[config.mk]
export PLATFORM = asap7
export DESIGN_NAME = pic_sync_core
export DESIGN_NICKNAME = d
export VERILOG_FILES = /design/src/rtl/pic_sync_pkg.sv /design/src/rtl/pic_prio_resolver.sv /design/src/rtl/pic_sync_core.sv
export SDC_FILE = /design/constraint.sdc
export NUM_CORES = 1
export LEC_CHECK = 0
export ABC_CLOCK_PERIOD_IN_PS = 805
export BUFFER_PORTS_ARGS = -buffer_cell BUFx4_ASAP7_75t_R
export CORE_MARGIN = 1
export CORE_UTILIZATION = 60
export CORNER = TC
export DETAILED_ROUTE_END_ITERATION = 10
export HOLD_SLACK_MARGIN = 6.0
export PLACE_DENSITY = 0.82
export SLEW_MARGIN = 20
export SYNTH_ARGS = -nofsm -noshare
export SYNTH_HDL_FRONTEND = slang
export SYNTH_SLANG_ARGS = --single-unit
[constraint.sdc]
# times in ps, capacitances in fF
create_clock -name clk -period 805 [get_ports clk]
set_input_delay 40.25 -clock clk [delete_from_list [all_inputs] [get_ports clk]]
set_output_delay 40.25 -clock clk [all_outputs]
set_load 0.5 [all_outputs]
[src/rtl/pic_sync_pkg.sv]
// Shared constants for the synchronous priority interrupt controller core:
// register map, command opcodes, FSM encoding and status field layout.
package pic_sync_pkg;
  localparam logic [1:0] WA_IMR   = 2'd0;
  localparam logic [1:0] WA_VBASE = 2'd1;
  localparam logic [1:0] WA_MODE  = 2'd2;
  localparam logic [1:0] WA_CMD   = 2'd3;

  localparam logic [1:0] RA_IRR  = 2'd0;
  localparam logic [1:0] RA_ISR  = 2'd1;
  localparam logic [1:0] RA_IMR  = 2'd2;
  localparam logic [1:0] RA_STAT = 2'd3;

  localparam logic [3:0] OP_INIT   = 4'd0;
  localparam logic [3:0] OP_NSEOI  = 4'd1;
  localparam logic [3:0] OP_SEOI   = 4'd2;
  localparam logic [3:0] OP_RNSEOI = 4'd3;
  localparam logic [3:0] OP_RSEOI  = 4'd4;
  localparam logic [3:0] OP_SETPRI = 4'd5;

  typedef enum logic [1:0] {ST_IDLE = 2'd0, ST_WAIT_ACK2 = 2'd1} fsm_e;

  localparam int ST_FSM_LSB  = 14;
  localparam int ST_SPUR_BIT = 13;
  localparam int ST_CUR_LSB  = 8;
  localparam int ST_PRIO_LSB = 4;

  localparam int MODE_LEVEL = 0;
  localparam int MODE_AEOI  = 1;
  localparam int MODE_ROT   = 2;
endpackage

[src/rtl/pic_prio_resolver.sv]
// Rotating priority encoder: channel prio_base+1 is highest, descending
// cyclically; rank is the winner's distance from the highest slot.
module pic_prio_resolver #(
  parameter  int NUM_IRQ = 8,
  localparam int ID_W    = $clog2(NUM_IRQ)
) (
  input  logic [NUM_IRQ-1:0] req,
  input  logic [ID_W-1:0]    prio_base,
  output logic               valid,
  output logic [ID_W-1:0]    id,
  output logic [ID_W-1:0]    rank
);
  int unsigned ch;

  // Scan from lowest to highest priority so the last hit is the winner.
  always_comb begin
    valid = 1'b0;
    id    = '0;
    rank  = '0;
    ch    = 0;
    for (int k = NUM_IRQ-1; k >= 0; k--) begin
      ch = int'(prio_base) + 1 + k;
      if (ch >= NUM_IRQ) ch = ch - NUM_IRQ;
      if (req[ch[ID_W-1:0]]) begin
        valid = 1'b1;
        id    = ch[ID_W-1:0];
        rank  = k[ID_W-1:0];
      end
    end
  end
endmodule

[src/rtl/pic_sync_core.sv]
// Single-clock priority interrupt controller: edge/level capture, masking,
// fully nested priority with rotation, AEOI and a two-strobe acknowledge.
module pic_sync_core import pic_sync_pkg::*; #(
  parameter  int NUM_IRQ = 8,
  localparam int ID_W    = $clog2(NUM_IRQ)
) (
  input  logic               clk,
  input  logic               reset_n,
  input  logic [NUM_IRQ-1:0] irq_i,
  input  logic               wr_en,
  input  logic [1:0]         wr_addr,
  input  logic [15:0]        wr_data,
  input  logic [1:0]         rd_addr,
  output logic [15:0]        rd_data,
  input  logic               inta_i,
  output logic               int_o,
  output logic [7:0]         vector_o,
  output logic               vector_valid_o
);
  logic [NUM_IRQ-1:0] irr_q, irr_d, isr_q, isr_d, imr_q, imr_d, irq_d1_q;
  logic [NUM_IRQ-1:0] isr_set, isr_clr, irr_clr, pend_req;
  logic [7:0]         vbase_q, vbase_d, vec_q, vec_d, vec_w;
  logic [2:0]         mode_q, mode_d;
  logic [ID_W-1:0]    pbase_q, pbase_d, cur_id_q, cur_id_d;
  logic [ID_W-1:0]    pend_id, pend_rank, isr_id, isr_rank, lvl_id;
  logic               spur_q, spur_d, int_q, int_d, vvld_q, vvld_d;
  logic               pend_vld, isr_vld, elig, cmd_en, init, lvl_ok, unused_wr;
  logic [3:0]         op, lvl;
  logic [15:0]        rd_q, rd_d, stat;
  fsm_e               fsm_q, fsm_d;

  assign pend_req  = irr_q & ~imr_q;
  assign cmd_en    = wr_en && (wr_addr == WA_CMD);
  assign op        = wr_data[15:12];
  assign lvl       = wr_data[3:0];
  assign lvl_ok    = {1'b0, lvl} < 5'(NUM_IRQ);
  assign lvl_id    = lvl[ID_W-1:0];
  assign init      = cmd_en && (op == OP_INIT);
  assign unused_wr = ^wr_data[11:8];

  pic_prio_resolver #(.NUM_IRQ(NUM_IRQ)) u_pend (
    .req(pend_req), .prio_base(pbase_q), .valid(pend_vld), .id(pend_id), .rank(pend_rank));
  pic_prio_resolver #(.NUM_IRQ(NUM_IRQ)) u_isr (
    .req(isr_q), .prio_base(pbase_q), .valid(isr_vld), .id(isr_id), .rank(isr_rank));

  // Fully nested: a request must strictly outrank everything in service.
  assign elig = pend_vld && (!isr_vld || (pend_rank < isr_rank));

  always_comb begin
    imr_d    = imr_q;
    vbase_d  = vbase_q;
    mode_d   = mode_q;
    pbase_d  = pbase_q;
    cur_id_d = cur_id_q;
    spur_d   = spur_q;
    fsm_d    = fsm_q;
    vec_d    = '0;
    vvld_d   = 1'b0;
    isr_set  = '0;
    isr_clr  = '0;
    irr_clr  = '0;
    vec_w    = vbase_q;
    vec_w[ID_W-1:0] = cur_id_q;

    case (fsm_q)
      ST_IDLE: if (inta_i) begin
        fsm_d = ST_WAIT_ACK2;
        if (elig) begin
          cur_id_d         = pend_id;
          isr_set[pend_id] = 1'b1;
          irr_clr[pend_id] = !mode_q[MODE_LEVEL];
          spur_d           = 1'b0;
        end else begin
          cur_id_d = ID_W'(NUM_IRQ-1);
          spur_d   = 1'b1;
        end
      end
      ST_WAIT_ACK2: if (inta_i) begin
        fsm_d  = ST_IDLE;
        vec_d  = vec_w;
        vvld_d = 1'b1;
        if (mode_q[MODE_AEOI] && !spur_q) begin
          isr_clr[cur_id_q] = 1'b1;
          if (mode_q[MODE_ROT]) pbase_d = cur_id_q;
        end
      end
      default: fsm_d = ST_IDLE;
    endcase

    // Register writes come after the handshake so command rotation wins.
    if (wr_en) begin
      case (wr_addr)
        WA_IMR:   imr_d   = wr_data[NUM_IRQ-1:0];
        WA_VBASE: vbase_d = wr_data[7:0];
        WA_MODE:  mode_d  = wr_data[2:0];
        default: begin
          case (op)
            OP_NSEOI:  if (isr_vld) isr_clr[isr_id] = 1'b1;
            OP_SEOI:   if (lvl_ok) isr_clr[lvl_id] = 1'b1;
            OP_RNSEOI: if (isr_vld) begin
              isr_clr[isr_id] = 1'b1;
              pbase_d         = isr_id;
            end
            OP_RSEOI:  if (lvl_ok && isr_vld) begin
              isr_clr[lvl_id] = 1'b1;
              pbase_d         = lvl_id;
            end
            OP_SETPRI: if (lvl_ok) pbase_d = lvl_id;
            default: ;
          endcase
        end
      endcase
    end

    isr_d = (isr_q & ~isr_clr) | isr_set;
    if (mode_q[MODE_LEVEL]) irr_d = irq_i;
    else                    irr_d = (irr_q & ~irr_clr) | (irq_i & ~irq_d1_q);

    if (init) begin
      irr_d   = '0;
      isr_d   = '0;
      imr_d   = '1;
      pbase_d = ID_W'(NUM_IRQ-1);
      fsm_d   = ST_IDLE;
      vec_d   = '0;
      vvld_d  = 1'b0;
    end

    int_d = (fsm_q == ST_IDLE) && elig && !inta_i && !init;

    stat = '0;
    stat[ST_FSM_LSB +: 2]  = fsm_q;
    stat[ST_SPUR_BIT]      = spur_q;
    stat[ST_CUR_LSB +: 4]  = 4'(cur_id_q);
    stat[ST_PRIO_LSB +: 4] = 4'(pbase_q);
    case (rd_addr)
      RA_IRR:  rd_d = 16'(irr_q);
      RA_ISR:  rd_d = 16'(isr_q);
      RA_IMR:  rd_d = 16'(imr_q);
      default: rd_d = stat;
    endcase
  end

  always_ff @(posedge clk or negedge reset_n) begin
    if (!reset_n) begin
      irr_q    <= '0;
      isr_q    <= '0;
      imr_q    <= '1;
      irq_d1_q <= '0;
      vbase_q  <= '0;
      mode_q   <= '0;
      pbase_q  <= ID_W'(NUM_IRQ-1);
      cur_id_q <= '0;
      spur_q   <= 1'b0;
      fsm_q    <= ST_IDLE;
      int_q    <= 1'b0;
      vec_q    <= '0;
      vvld_q   <= 1'b0;
      rd_q     <= '0;
    end else begin
      irr_q    <= irr_d;
      isr_q    <= isr_d;
      imr_q    <= imr_d;
      irq_d1_q <= irq_i;
      vbase_q  <= vbase_d;
      mode_q   <= mode_d;
      pbase_q  <= pbase_d;
      cur_id_q <= cur_id_d;
      spur_q   <= spur_d;
      fsm_q    <= fsm_d;
      int_q    <= int_d;
      vec_q    <= vec_d;
      vvld_q   <= vvld_d;
      rd_q     <= rd_d;
    end
  end

  assign int_o          = int_q;
  assign vector_o       = vec_q;
  assign vector_valid_o = vvld_q;
  assign rd_data        = rd_q;
endmodule
After elaboration in Yosys (flattened, before gate mapping)
Index checks and enable logic that the tools add are counted.
W data, S select, Z words.

word-level totals
  flip-flop bits (word level) = 78
  input port bits = 32
  output and inout bits = 26
  logic and storage cells = 254

cells by class
  add/subtract/negate cells = 16
  order comparisons = 26
  equality and inequality tests = 13
  muxes and demuxes = 141
  bitwise gates (word level) = 13
  reduce and logical (&&, ||, !) cells = 31

operator list
  cell                   count
  $ge A32 B4 Y1 const B  6
  $mux W8                23
  $mux W3                51
  $bmux W1 S3            16
  $lt A3 B4 Y1 const B   12
  $pmux W16 S3           1
  $and A8 B8 Y8          5
  $mux W1                40
  $not A8 Y8             4
  $or A8 B8 Y8           4
  $pmux W8 S3            1
  $sub A3 B1 Y3 const B  8
  $add A4 B3 Y5 const B  4
  $demux W1 S3           4
  $ge A3 B1 Y1 const B   4
  $logic_and A1 B1 Y1    12
  $add A4 B2 Y5 const B  2
  $reduce_and A2 Y1      5
  $pmux W3 S3            1
  $eq A4 B2 Y1 const B   2
  $eq A4 B3 Y1 const B   2
  $eq A2 B1 Y1 const B   3
  $eq A2 B2 Y1 const B   3
  $logic_not A2 Y1       3
  16 further kinds       24

Longest topological paths before layout
Gate-level depths: netlist of run 1.

  word-level depth = 27
  depth in mapped cells = 14
  depth with buffers taken out = 11

Modules after synthesis
A second synthesis of run 1 with hierarchy kept.

unflattened totals
  cell total of the unflattened synthesis = 660
  area total of the unflattened synthesis = 84.068 um2

modules (own cells, without submodules)
  module             times used  cells each  area each (um2)  sequential area each (um2)
  pic_sync_core      1           390         55.054           26.915
  pic_prio_resolver  2           135         14.507           0.000

Worst setup path before layout of run 1
No wires, ideal clock.

  path type = register to register
  start point = register pbase_q[1]
  end point = register isr_q[0]
  setup time = 8.4 ps
  arrival = 434.0 ps
  required time = 796.6 ps
  slack = 362.5 ps
  cell stages (with the launch flop) = 13
  buffers on the path = 2
  clock period less this slack = 442.5 ps
  path through = DFFASRHQNx1 > BUFx6f > BUFx2 > OA211x2 > OR3x1 > OA211x2 > OA221x2 > OA211x2 > OR3x1 > OR4x1 > AO21x1 > AO22x1 > AO22x2

on the way
  word-level cells in the longest chain between the ends = 27
  elaborated cells on any way between the ends = 140
  classes of those cells = 16 x add/sub; 13 x order compare; 101 x mux; 4 x bitwise; 6 x reduce/logical

RTL lines
  item                                                                RTL line                                   text
  start: declaration                                                  pic_sync_core.sv:24                        logic [ID_W-1:0] pbase_q, pbase_d, cur_id_q, cur_id_d;
  start signal: assignment                                            pic_sync_core.sv:152                       pbase_q <= ID_W'(NUM_IRQ-1);
  start signal: assignment                                            pic_sync_core.sv:167                       pbase_q <= pbase_d;
  $add A3 B1 Y4 (*)                                                   pic_prio_resolver.sv:22                    ch = int'(prio_base) + 1 + k;
  $add A4 B3 Y5                                                       pic_prio_resolver.sv:22
  $ge A32 B4 Y1 or $sub A3 B1 Y3 (tied branches)                      pic_prio_resolver.sv:23                    if (ch >= NUM_IRQ) ch = ch - NUM_IRQ;
  $mux W3                                                             pic_prio_resolver.sv:23
  $bmux W1 S3                                                         pic_prio_resolver.sv:24                    if (req[ch[ID_W-1:0]]) begin
  $mux W1 (implied by the code)                                       pic_prio_resolver.sv:24
  $mux W3 (8 in series)                                               pic_prio_resolver.sv:24
  $lt A3 B4 Y1 (implied by the code) or $ge A3 B1 Y1 (tied branches)  pic_sync_core.sv:98, pic_sync_core.sv:101
  [5 not listed]                                                      n/a
  $pmux W8 S3                                                         pic_sync_core.sv:97                        case (op)
  $mux W8                                                             pic_sync_core.sv:92                        case (wr_addr)
  $mux W8                                                             pic_sync_core.sv:91                        if (wr_en) begin
  $not A8 Y8                                                          pic_sync_core.sv:115                       isr_d = (isr_q & ~isr_clr) | isr_set;
  $and A8 B8 Y8                                                       pic_sync_core.sv:115
  $or A8 B8 Y8 (*)                                                    pic_sync_core.sv:115
  $mux W8 (*)                                                         pic_sync_core.sv:119                       if (init) begin
  net isr_d[0]                                                        pic_sync_core.sv:20                        logic [NUM_IRQ-1:0] irr_q, irr_d, isr_q, isr_d, imr_q, imr_d, irq_d1_q;
  end signal: assignment                                              pic_sync_core.sv:162                       isr_q <= isr_d;
  end: declaration                                                    pic_sync_core.sv:20

Mark *: on every way through the listed nets, which the timed path passes. The rest lies on a longest branch. The select of a mux whose other input is x is not followed.
A chain may end at the register's enable or synchronous reset.

Worst setup path after layout of run 1
  start point = register pbase_q[1]
  end point = register isr_q[2]

The elaborated chain is that of the path after synthesis.

==> impl_metrics.json, run 1 <==
{
  "clock-root-buffer": "BUFx4",
  "timing.fmax_mhz": 1730,
  "routed_via_density": 8.08,
  "route.antenna.remaining_nets": 0,
  "tritoncts": "built",
  "top_layer_used": "M6",
  "detailedRoute.firstPassIterationCount": 4,
  "route.m3.wl_um": 1100,
  "initial_utilization_pct": 61.5,
  "tritoncts.num_buffers": 9,
  "core_region_area_um2": 144,
  "avgRoutedWirePerCell_um": 2.28,
  "synth.ff_latch_count": 71,
  "max-clock-path-buffers": 2,
  "worst_path_clk_slew_ps": 24,
  "startpoint": "pbase_q[1]$_DFF_PN1_",
  "m4_wirelength_um": 263,
  "synthDominantCellAreaShare_pct": 30.5,
  "numClockSinks": 71,
  "async_flop_share_pct": 100,
  "crit_required_ps": 852,
  "yosysSeqAreaShare_pct": 30.5,
  "final_count_of_hold_timing_violations": 0,
  "m2_length_um": 670,
  "first_global_vias": 6583,
  "synthToLayoutAreaGrowth_pct": 13.0,
  "post_synth.cell_area_avg_um2": 0.126,
  "die_w_um": 14.1,
  "yosysTopAreaCell": "DFFASRHQNx1",
  "grt_overall_usage_pct": 12.8,
  "critical_path_class": "reg -> reg",
  "max_slew.worst_pin.slew_ps": 201,
  "drc": 0,
  "postCtsSetupBuffers": 0,
  "post-route-period-util_pct": 71.7,
  "setup_violations": 0,
  "fin_skew_ps": 4.02,
  "worstReg2RegStart": "pbase_q[1]$_DFF_PN1_",
  "yosys_most_used_dff": "DFFASRHQNx1",
  "holdCritPathClass": "in -> reg",
  "ys_types": 46,
  "grt_pass1_wl_um": 3240,
  "timing.slew.headroom_pct": 37.3,
  "synth_warnings": 1,
  "grt_overflow_total": 0,
  "timing.critical_path.fanout_max": 43,
  "finish.net_count": 855,
  "power_density_mw_per_mm2": 10200,
  "synth.area.top_cells": "DFFASRHQNx1 (30%), AO21x1 (4.7%), OA211x2 (4.6%)",
  "boundaryPins": 58,
  "setup_repair_after_global_routing_missed_its_margin": "false",
  "grt_start_max_net_pins": 72,
  "crit_start_category": "register",
  "numPortBuffers": 50,
  "drive_gt1_share_pct": 30.7,
  "postSynthCellCount": 700,
  "syn_area_um2": 88.4,
  "hp-start": "inta_i",
  "die_extent_in_y_um": 14.1,
  "status": "finished, final reports clean",
  "dr.first_iter.drc_count": 210,
  "arrival_ps": 623,
  "routabilityCongestion": 0.620,
  "cts_htree_levels": 3,
  "post-dp-hpwl_um": 1600,
  "floorplan.rows": 44,
  "number_of_vias_in_the_routed_layout": 7405,
  "hold-worst-slack_ps": 11.8,
  "antenna-diode-count": 0,
  "totalWireLength_um": 2090,
  "pleak_nw": 68.7,
  "period_minus_slack_ps": 577,
  "die_area_um2": 200,
  "maxSlewViolCount": 0,
  "worst_setup_path_end_kind": "register",
  "timing.max_cap.violations": 0,
  "clock_latency_ps": 64,
  "fillers": 715,
  "finalSetupTns_ps": 0,
  "irDropWorstVdd_mv": 3.20
}
timing repair:
action,in CTS,in global routing
resized for setup,0,0
hold endpoints to repair,22,11
setup endpoints to repair,0,0
hold buffers,21,3
critical path, cell delays in order, from the launching register on:
cell	delay, ps
DFFASRHQNx1	109
BUFx6f	55
AND2x4	36
XNOR2x2	55
OR3x1	42
AO22x1	40
OR5x1	72
NAND2x1	29
OR4x1	22
AO21x1	20
AND3x1	24
OA21x2	22
OA21x2	20
cell usage in the layout (no fill, tap or decap), types with 3 or more instances in the layout:
cell type / count
AND2x2: 30
AND3x1: 46
AND4x1: 23
AND5x1: 4
AO211x2: 3
AO21x1: 47
AO221x1: 9
AO22x1: 13
AO31x2: 3
AO32x1: 5
AO33x2: 3
AOI211x1: 6
AOI21x1: 8
AOI22x1: 5
BUFx2: 24
BUFx4: 59
DFFASRHQNx1: 71
INVx1: 85
NAND2x1: 42
NOR2x1: 35
NOR3x1: 9
OA211x2: 35
OA21x2: 39
OA31x2: 8
OAI21x1: 18
OAI22x1: 15
OR2x2: 21
OR3x1: 40
OR4x1: 13
OR5x1: 3
TIEHIx1: 71
TIELOx1: 3
XNOR2x2: 7
XOR2x2: 3
power by group:
| group | internal, mW | switching (mW) |
|---|---|---|
| logic | 0.359 | 0.437 |
| clock network | 0.0329 | 0.0402 |
| registers | 0.119 | 0.0330 |
| total | 0.510 | 0.510 |
per-stage QoR:
stage	area [µm²]	setup WS (ps)	util, %	power [mW]	instances
global route	99.9	217	69.5	1.05	916
finish	99.9	228	69.5	1.02	916
detailed placement	96.3	242	67.0	0.934	876
CTS	99.7	237	69.3	1.01	913
global placement	96.3	246	67.0	0.921	876
floorplan	91.5	363	-	0.843	772
cells by family after synthesis:
group	after synthesis	synth area share, %
buffers and inverters	123	7.85
AOI/OAI and AO/OA	224	31.2
DFF	71	30.5
other	2	0.0990
and+or+nand+nor	270	28.6
xor gates and xnor gates	10	1.82
sequential cells by signal, indices dropped and copies added, names as in the netlist:
name            cells
rd_data            13
pbase_q             3
vector_valid_o      1
irq_d1_q            8
mode_q              3
spur_q              1
vbase_q             5
irr_q               8
cur_id_q            3
isr_q               8
fsm_q               1
vector_o            8
imr_q               8
int_o               1
cell usage after synthesis, types with 2 or more instances:
| library cell | instances |
|---|---|
| OAI21x1 | 18 |
| AOI211x1 | 6 |
| OR5x1 | 3 |
| BUFx2 | 30 |
| AO22x1 | 13 |
| OA211x2 | 35 |
| AND4x1 | 23 |
| AOI22x1 | 5 |
| OR4x1 | 13 |
| AND5x1 | 4 |
| OA21x2 | 39 |
| INVx1 | 85 |
| AO32x1 | 5 |
| BUFx6f | 3 |
| NAND3x1 | 2 |
| BUFx3 | 3 |
| NAND2x1 | 42 |
| AOI21x1 | 8 |
| NOR3x1 | 9 |
| AO33x2 | 3 |
| AO31x2 | 3 |
| OA22x2 | 2 |
| OA31x2 | 8 |
| XNOR2x2 | 7 |
| OR2x2 | 21 |
| AO21x1 | 47 |
| DFFASRHQNx1 | 71 |
| AO221x1 | 9 |
| AND2x2 | 30 |
| AO211x2 | 3 |
| AND3x1 | 46 |
| XOR2x2 | 3 |
| OAI22x1 | 15 |
| NOR2x1 | 35 |
| OR3x1 | 40 |
layer usage:
layer / GRT usage, % / up-vias
M7: 0 / -
M6: 0 / 0
M5: 2.81 / 2
M4: 3.10 / 60
M3: 27.8 / 679
M2: 28.1 / 3963
M1: - / 2701
path summary, 6_finish.rpt:
| path | cells past startpoint | to | slack (ps) |
|---|---|---|---|
| max | 12 | isr_q[2]$_DFF_PN0_ | 228 |
| min | 3 | int_o$_DFF_PN0_ | 12 |
| max reg2reg | 12 | isr_q[2]$_DFF_PN0_ | 228 |
| min reg2reg | 1 | vector_o[7]$_DFF_PN0_ | 58 |
| max in group asynchronous | 2 | pbase_q[2]$_DFF_PN1_ | 695 |
| min in group asynchronous | 2 | rd_data[6]$_DFF_PN0_ | 12 |
layout make-up:
cell class | count | area (µm²) | area share (%)
inverters | 86 | 3.79 | 3.80
tie cells | 74 | 3.24 | 3.24
clock inverters | 5 | 0.481 | 0.482
flip-flops and latches | 71 | 26.9 | 26.9
clock buffers | 11 | 1.30 | 1.30
well taps | 88 | 2.57 | 2.57
repair buffers | 77 | 7.17 | 7.18
multi-input cells | 504 | 54.4 | 54.5
(Power assumes the default switching activity.)
==> run 2, diff against run 1 <==
--- a/config.mk
+++ b/config.mk
@@ -5,14 +5,14 @@
 export SDC_FILE = /design/constraint.sdc
 export NUM_CORES = 1
 export LEC_CHECK = 0
-export ABC_CLOCK_PERIOD_IN_PS = 805
+export ABC_CLOCK_PERIOD_IN_PS = 530
 export BUFFER_PORTS_ARGS = -buffer_cell BUFx4_ASAP7_75t_R
 export CORE_MARGIN = 1
-export CORE_UTILIZATION = 60
+export CORE_UTILIZATION = 55
 export CORNER = TC
 export DETAILED_ROUTE_END_ITERATION = 10
 export HOLD_SLACK_MARGIN = 6.0
-export PLACE_DENSITY = 0.82
+export PLACE_DENSITY = 0.79
 export SLEW_MARGIN = 20
 export SYNTH_ARGS = -nofsm -noshare
 export SYNTH_HDL_FRONTEND = slang
==> constraint.sdc (replaced) <==
# times in ps, capacitances in fF
create_clock -name clk -period 530 [get_ports clk]
set_input_delay 26.5 -clock clk [delete_from_list [all_inputs] [get_ports clk]]
set_output_delay 26.5 -clock clk [all_outputs]
set_load 0.5 [all_outputs]
==> run 2 against run 1 <==
  * Clock skew is 1.7 ps higher
  * Critical path depth is 1 lower
  * Via count is 0.96% higher
  * Maximum frequency is 11% higher
  * Global-route usage is 0.49 points lower
  * Sequential share of layout area is 0.66 points lower
  * Critical path type unchanged
==> impl_metrics.json, run 2 (synthesis results as in run 1) <==
{
  "status": "finished, final reports clean",
  "route.antenna.remaining_nets": 0,
  "die_area_um2": 215,
  "timing.fmax_mhz": 1930,
  "grt_start_max_net_pins": 72,
  "post-route-period-util_pct": 97.7,
  "drive_gt1_share_pct": 32.7,
  "worst_setup_path_end_kind": "register",
  "worst_path_clk_slew_ps": 27,
  "swShare_pct": 50.4,
  "hold-worst-slack_ps": 6.35,
  "clock-root-buffer": "BUFx4",
  "pleak_nw": 70.8,
  "instances_no_fill": 945,
  "number_of_vias_in_the_routed_layout": 7476,
  "setup_repair_after_global_routing_missed_its_margin": "false",
  "power.share.clock_pct": 6.9,
  "grt_pass1_wl_um": 3370,
  "placement.cell_area_um2": 97.3,
  "core_region_area_um2": 157,
  "final_count_of_hold_timing_violations": 0,
  "timing.critical_path.fanout_max": 10,
  "maxSlewViolCount": 0,
  "timing.max_cap.violations": 0,
  "initial_utilization_pct": 56.3,
  "place.detailed.instances": 888,
  "holdCritPathClass": "in -> reg",
  "tritoncts": "built",
  "first_global_vias": 6829,
  "dr.first_iter.drc_count": 328,
  "postCtsSetupBuffers": 0,
  "finish.net_count": 880,
  "floorplan.rows": 46,
  "grt_overall_usage_pct": 12.3,
  "final_core_utilization_pct": 65.2,
  "layout.cells.most_common": "INVx1",
  "synthToLayoutAreaGrowth_pct": 15.9,
  "period_minus_slack_ps": 518,
  "finalSetupTns_ps": 0,
  "fin_skew_ps": 5.69,
  "detailedRoute.firstPassIterationCount": 4,
  "numPortBuffers": 50,
  "die_extent_in_y_um": 14.7,
  "power_density_mw_per_mm2": 15500,
  "max_slew.worst_pin.slew_ps": 204,
  "final_cell_mix": "INVx1 (85), DFFASRHQNx1 (71), TIEHIx1 (71)",
  "die_w_um": 14.7,
  "comb_power_share_pct": 78.9,
  "post-layout-total-power_mw": 1.58,
  "setup_ws_ps": 12.4,
  "power.switching_mw": 0.798,
  "final_std_cell_area_no_fill_um2": 102,
  "seqPwrFrac_pct": 14.1,
  "post-dp-hpwl_um": 1640,
  "numClockSinks": 71,
  "routabilityCongestion": 0.609,
  "max-clock-path-buffers": 2,
  "critical_path_class": "reg -> reg",
  "timing.slew.headroom_pct": 36.2,
  "boundaryPins": 58,
  "tritoncts.num_buffers": 9,
  "antenna-diode-count": 0,
  "flip_flop_count_of_the_largest_register_all_copies_and_words_added": 13,
  "drc": 0,
  "routed_via_density": 7.91,
  "arrival_ps": 566,
  "pre_cts_ws_ps": 22.3,
  "totalWireLength_um": 2160,
  "setup_violations": 0,
  "avgRoutedWirePerCell_um": 2.29,
  "clock_latency_ps": 68,
  "grt_overflow_total": 0,
  "crit_required_ps": 578,
  "irDropWorstVdd_mv": 4.62,
  "cts_htree_levels": 3,
  "cellInternalPower_mw": 0.785,
  "crit_start_category": "register"
}
[run 2: cell types whose count changed in the layout (fill, tap and decap cells not counted)]
cell and change:
BUFx3 +6, BUFx8 -1, INVx8 +1, INVx3 -1
INVx5 -2, CKINVDCx6p67 +1, BUFx2 +17, BUFx10 -1
CKINVDCx5p33 +1, INVx4 +2, BUFx6f +2
[run 2: timing repair]
| action | in CTS | in global routing |
|---|---|---|
| endpoints found under the setup margin | 0 | 0 |
| endpoints found under the hold margin | 96 | 7 |
| gates resized for setup | 0 | 0 |
| hold buffers | 39 | 2 |
[run 2: worst max-delay path, cell delays in order, from the launching register on]
cell and delay, ps:
DFFASRHQNx1 95, INVx1 56, AND2x2 38, AO22x1 40, OR3x1 43, AND3x1 34, OA211x2 44, OAI21x1 12
AO221x2 32, AND4x1 45, AND2x2 28, AO32x1 27
[run 2: cell type report]
type / count / area, µm²
Fill cell: 784 / 54.6
Timing Repair Buffer: 102 / 9.23
Inverter: 86 / 3.79
Tap cell: 92 / 2.68
Tie cell: 74 / 3.24
Clock inverter: 7 / 1.20
Clock buffer: 9 / 0.919
Sequential cell: 71 / 26.9
Multi-Input combinational cell: 504 / 54.4
[run 2: power by group through the flow]
stage               Sequential (mW)  Clock (mW)  Combinational, mW
global route                  0.226       0.115               1.29
CTS                           0.223       0.110               1.23
detailed placement            0.228           0               1.22
floorplan                     0.211           0               1.07
global placement              0.227           0               1.20
finish                        0.224       0.109               1.25
[run 2: final timing paths]
path                       depth (start not counted)  slack, ps                   start                    end
min in group asynchronous                          3          7                 reset_n   rd_data[6]$_DFF_PN0_
min reg2reg                                        1         59  vbase_q[3]$_DFFE_PN0P_  vector_o[3]$_DFF_PN0_
max                                               11         12    pbase_q[1]$_DFF_PN1_     isr_q[1]$_DFF_PN0_
max in group asynchronous                          3        419                 reset_n   pbase_q[0]$_DFF_PN1_
max reg2reg                                       11         12    pbase_q[1]$_DFF_PN1_     isr_q[1]$_DFF_PN0_
min                                                4          6                  inta_i        int_o$_DFF_PN0_
[run 2: metal layers]
| metal | vias to the layer above | global-route usage, % | wire length [µm] |
|---|---|---|---|
| M7 | - | 0 | 0 |
| M6 | 0 | 0 | 0 |
| M5 | 0 | 2.97 | 67 |
| M4 | 68 | 3.52 | 293 |
| M3 | 626 | 26.4 | 1120 |
| M2 | 4031 | 26.6 | 686 |
| M1 | 2751 | - | - |
==> run 3, diff against run 2 <==
--- a/config.mk
+++ b/config.mk
@@ -5,14 +5,16 @@
 export SDC_FILE = /design/constraint.sdc
 export NUM_CORES = 1
 export LEC_CHECK = 0
+export ABC_AREA = 1
 export ABC_CLOCK_PERIOD_IN_PS = 530
 export BUFFER_PORTS_ARGS = -buffer_cell BUFx4_ASAP7_75t_R
 export CORE_MARGIN = 1
-export CORE_UTILIZATION = 55
+export CORE_UTILIZATION = 56
 export CORNER = TC
+export CTS_BUF_LIST = BUFx4_ASAP7_75t_R
 export DETAILED_ROUTE_END_ITERATION = 10
 export HOLD_SLACK_MARGIN = 6.0
-export PLACE_DENSITY = 0.79
+export PLACE_DENSITY = 0.8
 export SLEW_MARGIN = 20
 export SYNTH_ARGS = -nofsm -noshare
 export SYNTH_HDL_FRONTEND = slang
==> run 3 against run 2 <==
  * Global-route usage down 1.4 points
  * Synthesized area up 1.1%
  * Flip-flop and latch count unchanged
  * Synthesized cell count up 5.7%
  * Critical endpoint is now isr_q[0]$_DFF_PN0_
  * Worst setup slack better by 13 ps
  * Highest routed layer unchanged
  * Utilization up 0.40 points
==> impl_metrics.json, run 3 <==
{
  "async_flop_share_pct": 100,
  "slowest_delay_ps": 101,
  "ys_types": 38,
  "synth_warnings": 1,
  "grt_start_max_net_pins": 72,
  "clock-root-buffer": "BUFx4",
  "finalSetupTns_ps": 0,
  "post-route-period-util_pct": 95.3,
  "routabilityCongestion": 0.579,
  "drive_gt1_share_pct": 23.8,
  "synth_compound_area_share_pct": 31.0,
  "totalWireLength_um": 1850,
  "fillers": 797,
  "initial_utilization_pct": 57.2,
  "timing.fmax_mhz": 1980,
  "timing.max_cap.violations": 0,
  "boundaryPins": 58,
  "route.antenna.remaining_nets": 0,
  "antenna-diode-count": 0,
  "postSynthCellCount": 740,
  "die_area_um2": 214,
  "grt_overflow_total": 0,
  "setup_violations": 0,
  "status": "finished, final reports clean",
  "combinational_family_with_the_most_area_after_synthesis": "compound AO/OA/AOI/OAI gates",
  "final_cell_mix": "INVx1 (118), NAND2x1 (84), OAI21x1 (78)",
  "synth_adder_area_share_pct": 0,
  "routed_via_density": 6.81,
  "number_of_vias_in_the_routed_layout": 6754,
  "synth-xor-area-share_pct": 0.930,
  "cpLargestDelayFamily": "compound AO/OA/AOI/OAI gates",
  "layout.cells.most_common": "INVx1",
  "tritoncts.num_buffers": 9,
  "postCtsResizedCells": 0,
  "die_w_um": 14.6,
  "period_minus_slack_ps": 505,
  "critical_path_class": "reg -> reg",
  "first_global_vias": 6340,
  "tritoncts": "built",
  "clock_latency_ps": 64,
  "detailedRoute.firstPassIterationCount": 3,
  "cts_htree_levels": 3,
  "critical_path_cell_count": 15,
  "synth.ff_latch_count": 71,
  "crit_path_cell_trace": "XNOR2x1, OAI21x1, AOI21x1, NOR2x2, NAND2x2, NAND2x1, AOI211x1, NOR2x1, NOR2x1, NAND2x1, AOI21x1, NAND3x2, INVx5, NAND2x1, AOI21x1",
  "avgRoutedWirePerCell_um": 1.86,
  "grt_overall_usage_pct": 10.9,
  "maxSlewViolCount": 0,
  "setup_repair_after_global_routing_missed_its_margin": "false",
  "worst_path_clk_slew_ps": 24,
  "synthToLayoutAreaGrowth_pct": 14.8,
  "drc": 0,
  "final_count_of_hold_timing_violations": 0,
  "multiInputGateArea_um2": 52.8,
  "finish.net_count": 927,
  "synth.area.top_cells": "DFFASRHQNx1 (30%), OAI21x1 (10%), AOI21x1 (8.4%)",
  "post_synth.cell_area_avg_um2": 0.121,
  "flip_flop_count_of_the_largest_register_all_copies_and_words_added": 13,
  "yosys_most_used_dff": "DFFASRHQNx1",
  "max-clock-path-buffers": 2,
  "timing.reg2reg.worst_path_depth": 15,
  "post-synth-top-count-cell": "INVx1",
  "crit_required_ps": 572,
  "crit_slowest_cell": "DFFASRHQNx1",
  "synth.cells.most_frequent": "INVx1 (118), NAND2x1 (84), OAI21x1 (78)",
  "post-dp-hpwl_um": 1490,
  "top_usage_layer": "M2",
  "max_slew.worst_pin.slew_ps": 194,
  "syn_area_um2": 89.4,
  "timing.critical_path.fanout_max": 7,
  "yosysTopAreaCell": "DFFASRHQNx1",
  "core_region_area_um2": 156,
  "arrival_ps": 547,
  "timing.slew.headroom_pct": 39.2,
  "dr.first_iter.drc_count": 148,
  "holdCritPathClass": "in -> async",
  "sequential_cell_area_um2": 26.9,
  "floorplan.rows": 46,
  "worst_setup_path_end_kind": "register",
  "numPortBuffers": 50,
  "m3_usage_pct": 23.6,
  "gr-usage-m4_pct": 2.07,
  "yosysSeqAreaShare_pct": 30.1,
  "fin_skew_ps": 5.10,
  "die_extent_in_y_um": 14.6,
  "numClockSinks": 71,
  "grt_pass1_wl_um": 3010,
  "crit_start_category": "register",
  "groute.layer.m2.usage_pct": 24.2,
  "synthDominantCellAreaShare_pct": 30.1,
  "synth_simple_gate_area_share_pct": 27.2,
  "critical_path_buf_inv_count": 1
}
==> run 3: cell count changes after synthesis, sizes merged, moves of 24 or more <==
cell	before	now
NAND2	42	103
OAI21	18	78
AOI21	8	64
INV	86	131
NOR2	36	76
OA211	35	0
OR3	40	7
AND3	46	22
==> run 3: routing by layer <==
layer  vias to the layer above  wire length (µm)  part of all wire [%]
M1                        2636                 -                     -
M2                        3664               611                    33
M3                         412               989                    54
M4                          42               191                    10
M5                           0                54                   2.9
M6                           0                 0                     0
M7                           -                 0                     0
==> run 3: path summary, 6_finish.rpt <==
| check | startpoint | end | slack (ps) |
|---|---|---|---|
| hold / removal | reset_n | vector_o[3]$_DFF_PN0_ | 1 |
| setup reg to reg | pbase_q[2]$_DFF_PN1_ | isr_q[0]$_DFF_PN0_ | 25 |
| hold reg to reg | spur_q$_DFFE_PN0P_ | spur_q$_DFFE_PN0P_ | 58 |
| max in group asynchronous | reset_n | imr_q[6]$_DFFE_PN1P_ | 424 |
| min in group clk | rd_addr[0] | rd_data[13]$_DFF_PN0_ | 9 |
| setup / recovery | pbase_q[2]$_DFF_PN1_ | isr_q[0]$_DFF_PN0_ | 25 |
==> run 3: cell families (layout without fill, tap and decap cells) <==
group | after synthesis | after routing
flip-flops | 71 | 71
AO/OA/AOI/OAI | 254 | 254
XOR/XNOR | 5 | 5
other | 2 | 74
AND/OR/NAND/NOR | 251 | 251
buffers and inverters | 157 | 245
==> run 3: timing repair <==
item                       in CTS  in global routing
hold endpoints to repair       90                  0
setup endpoints to repair       0                 11
hold buffers                   36                  0
setup buffers                   0                  2
==> run 3: worst register-to-register path, delay by kind of cell (launching register included) <==
kind	cells	stage delay (ps)
and+or+nand+nor	8	147
DFF	1	101
xor gates and xnor gates	1	65
AOI/OAI and AO/OA	5	153
buffers and inverters	1	18
==> run 3: area by class of cell <==
type / instances / area share, %
clock inverters: 6 / 0.725
flip-flops and latches: 71 / 26.2
clock buffers: 10 / 0.995
multi-input cells: 510 / 51.5
tie cells: 74 / 3.16
repair buffers: 98 / 8.78
inverters: 131 / 5.97
well taps: 92 / 2.62
==> run 3: through the flow <==
stage	instance area, µm²	util, %	hold WS, ps	worst slack (ps)	std cells
finish	103	65.6	1.14	25.2	992
global route	103	65.6	6.22	2.81	992
CTS	102	65.5	6.81	13.3	990
detailed placement	97.9	62.7	40.4	13.2	938
global placement	97.9	62.7	40.3	19.2	938
floorplan	92.5	-	-0.168	93.2	812
Power of run 3 is left out: the tool's default activity adds up to more than one toggle a clock period on the data nets, which glitch-free logic cannot reach.
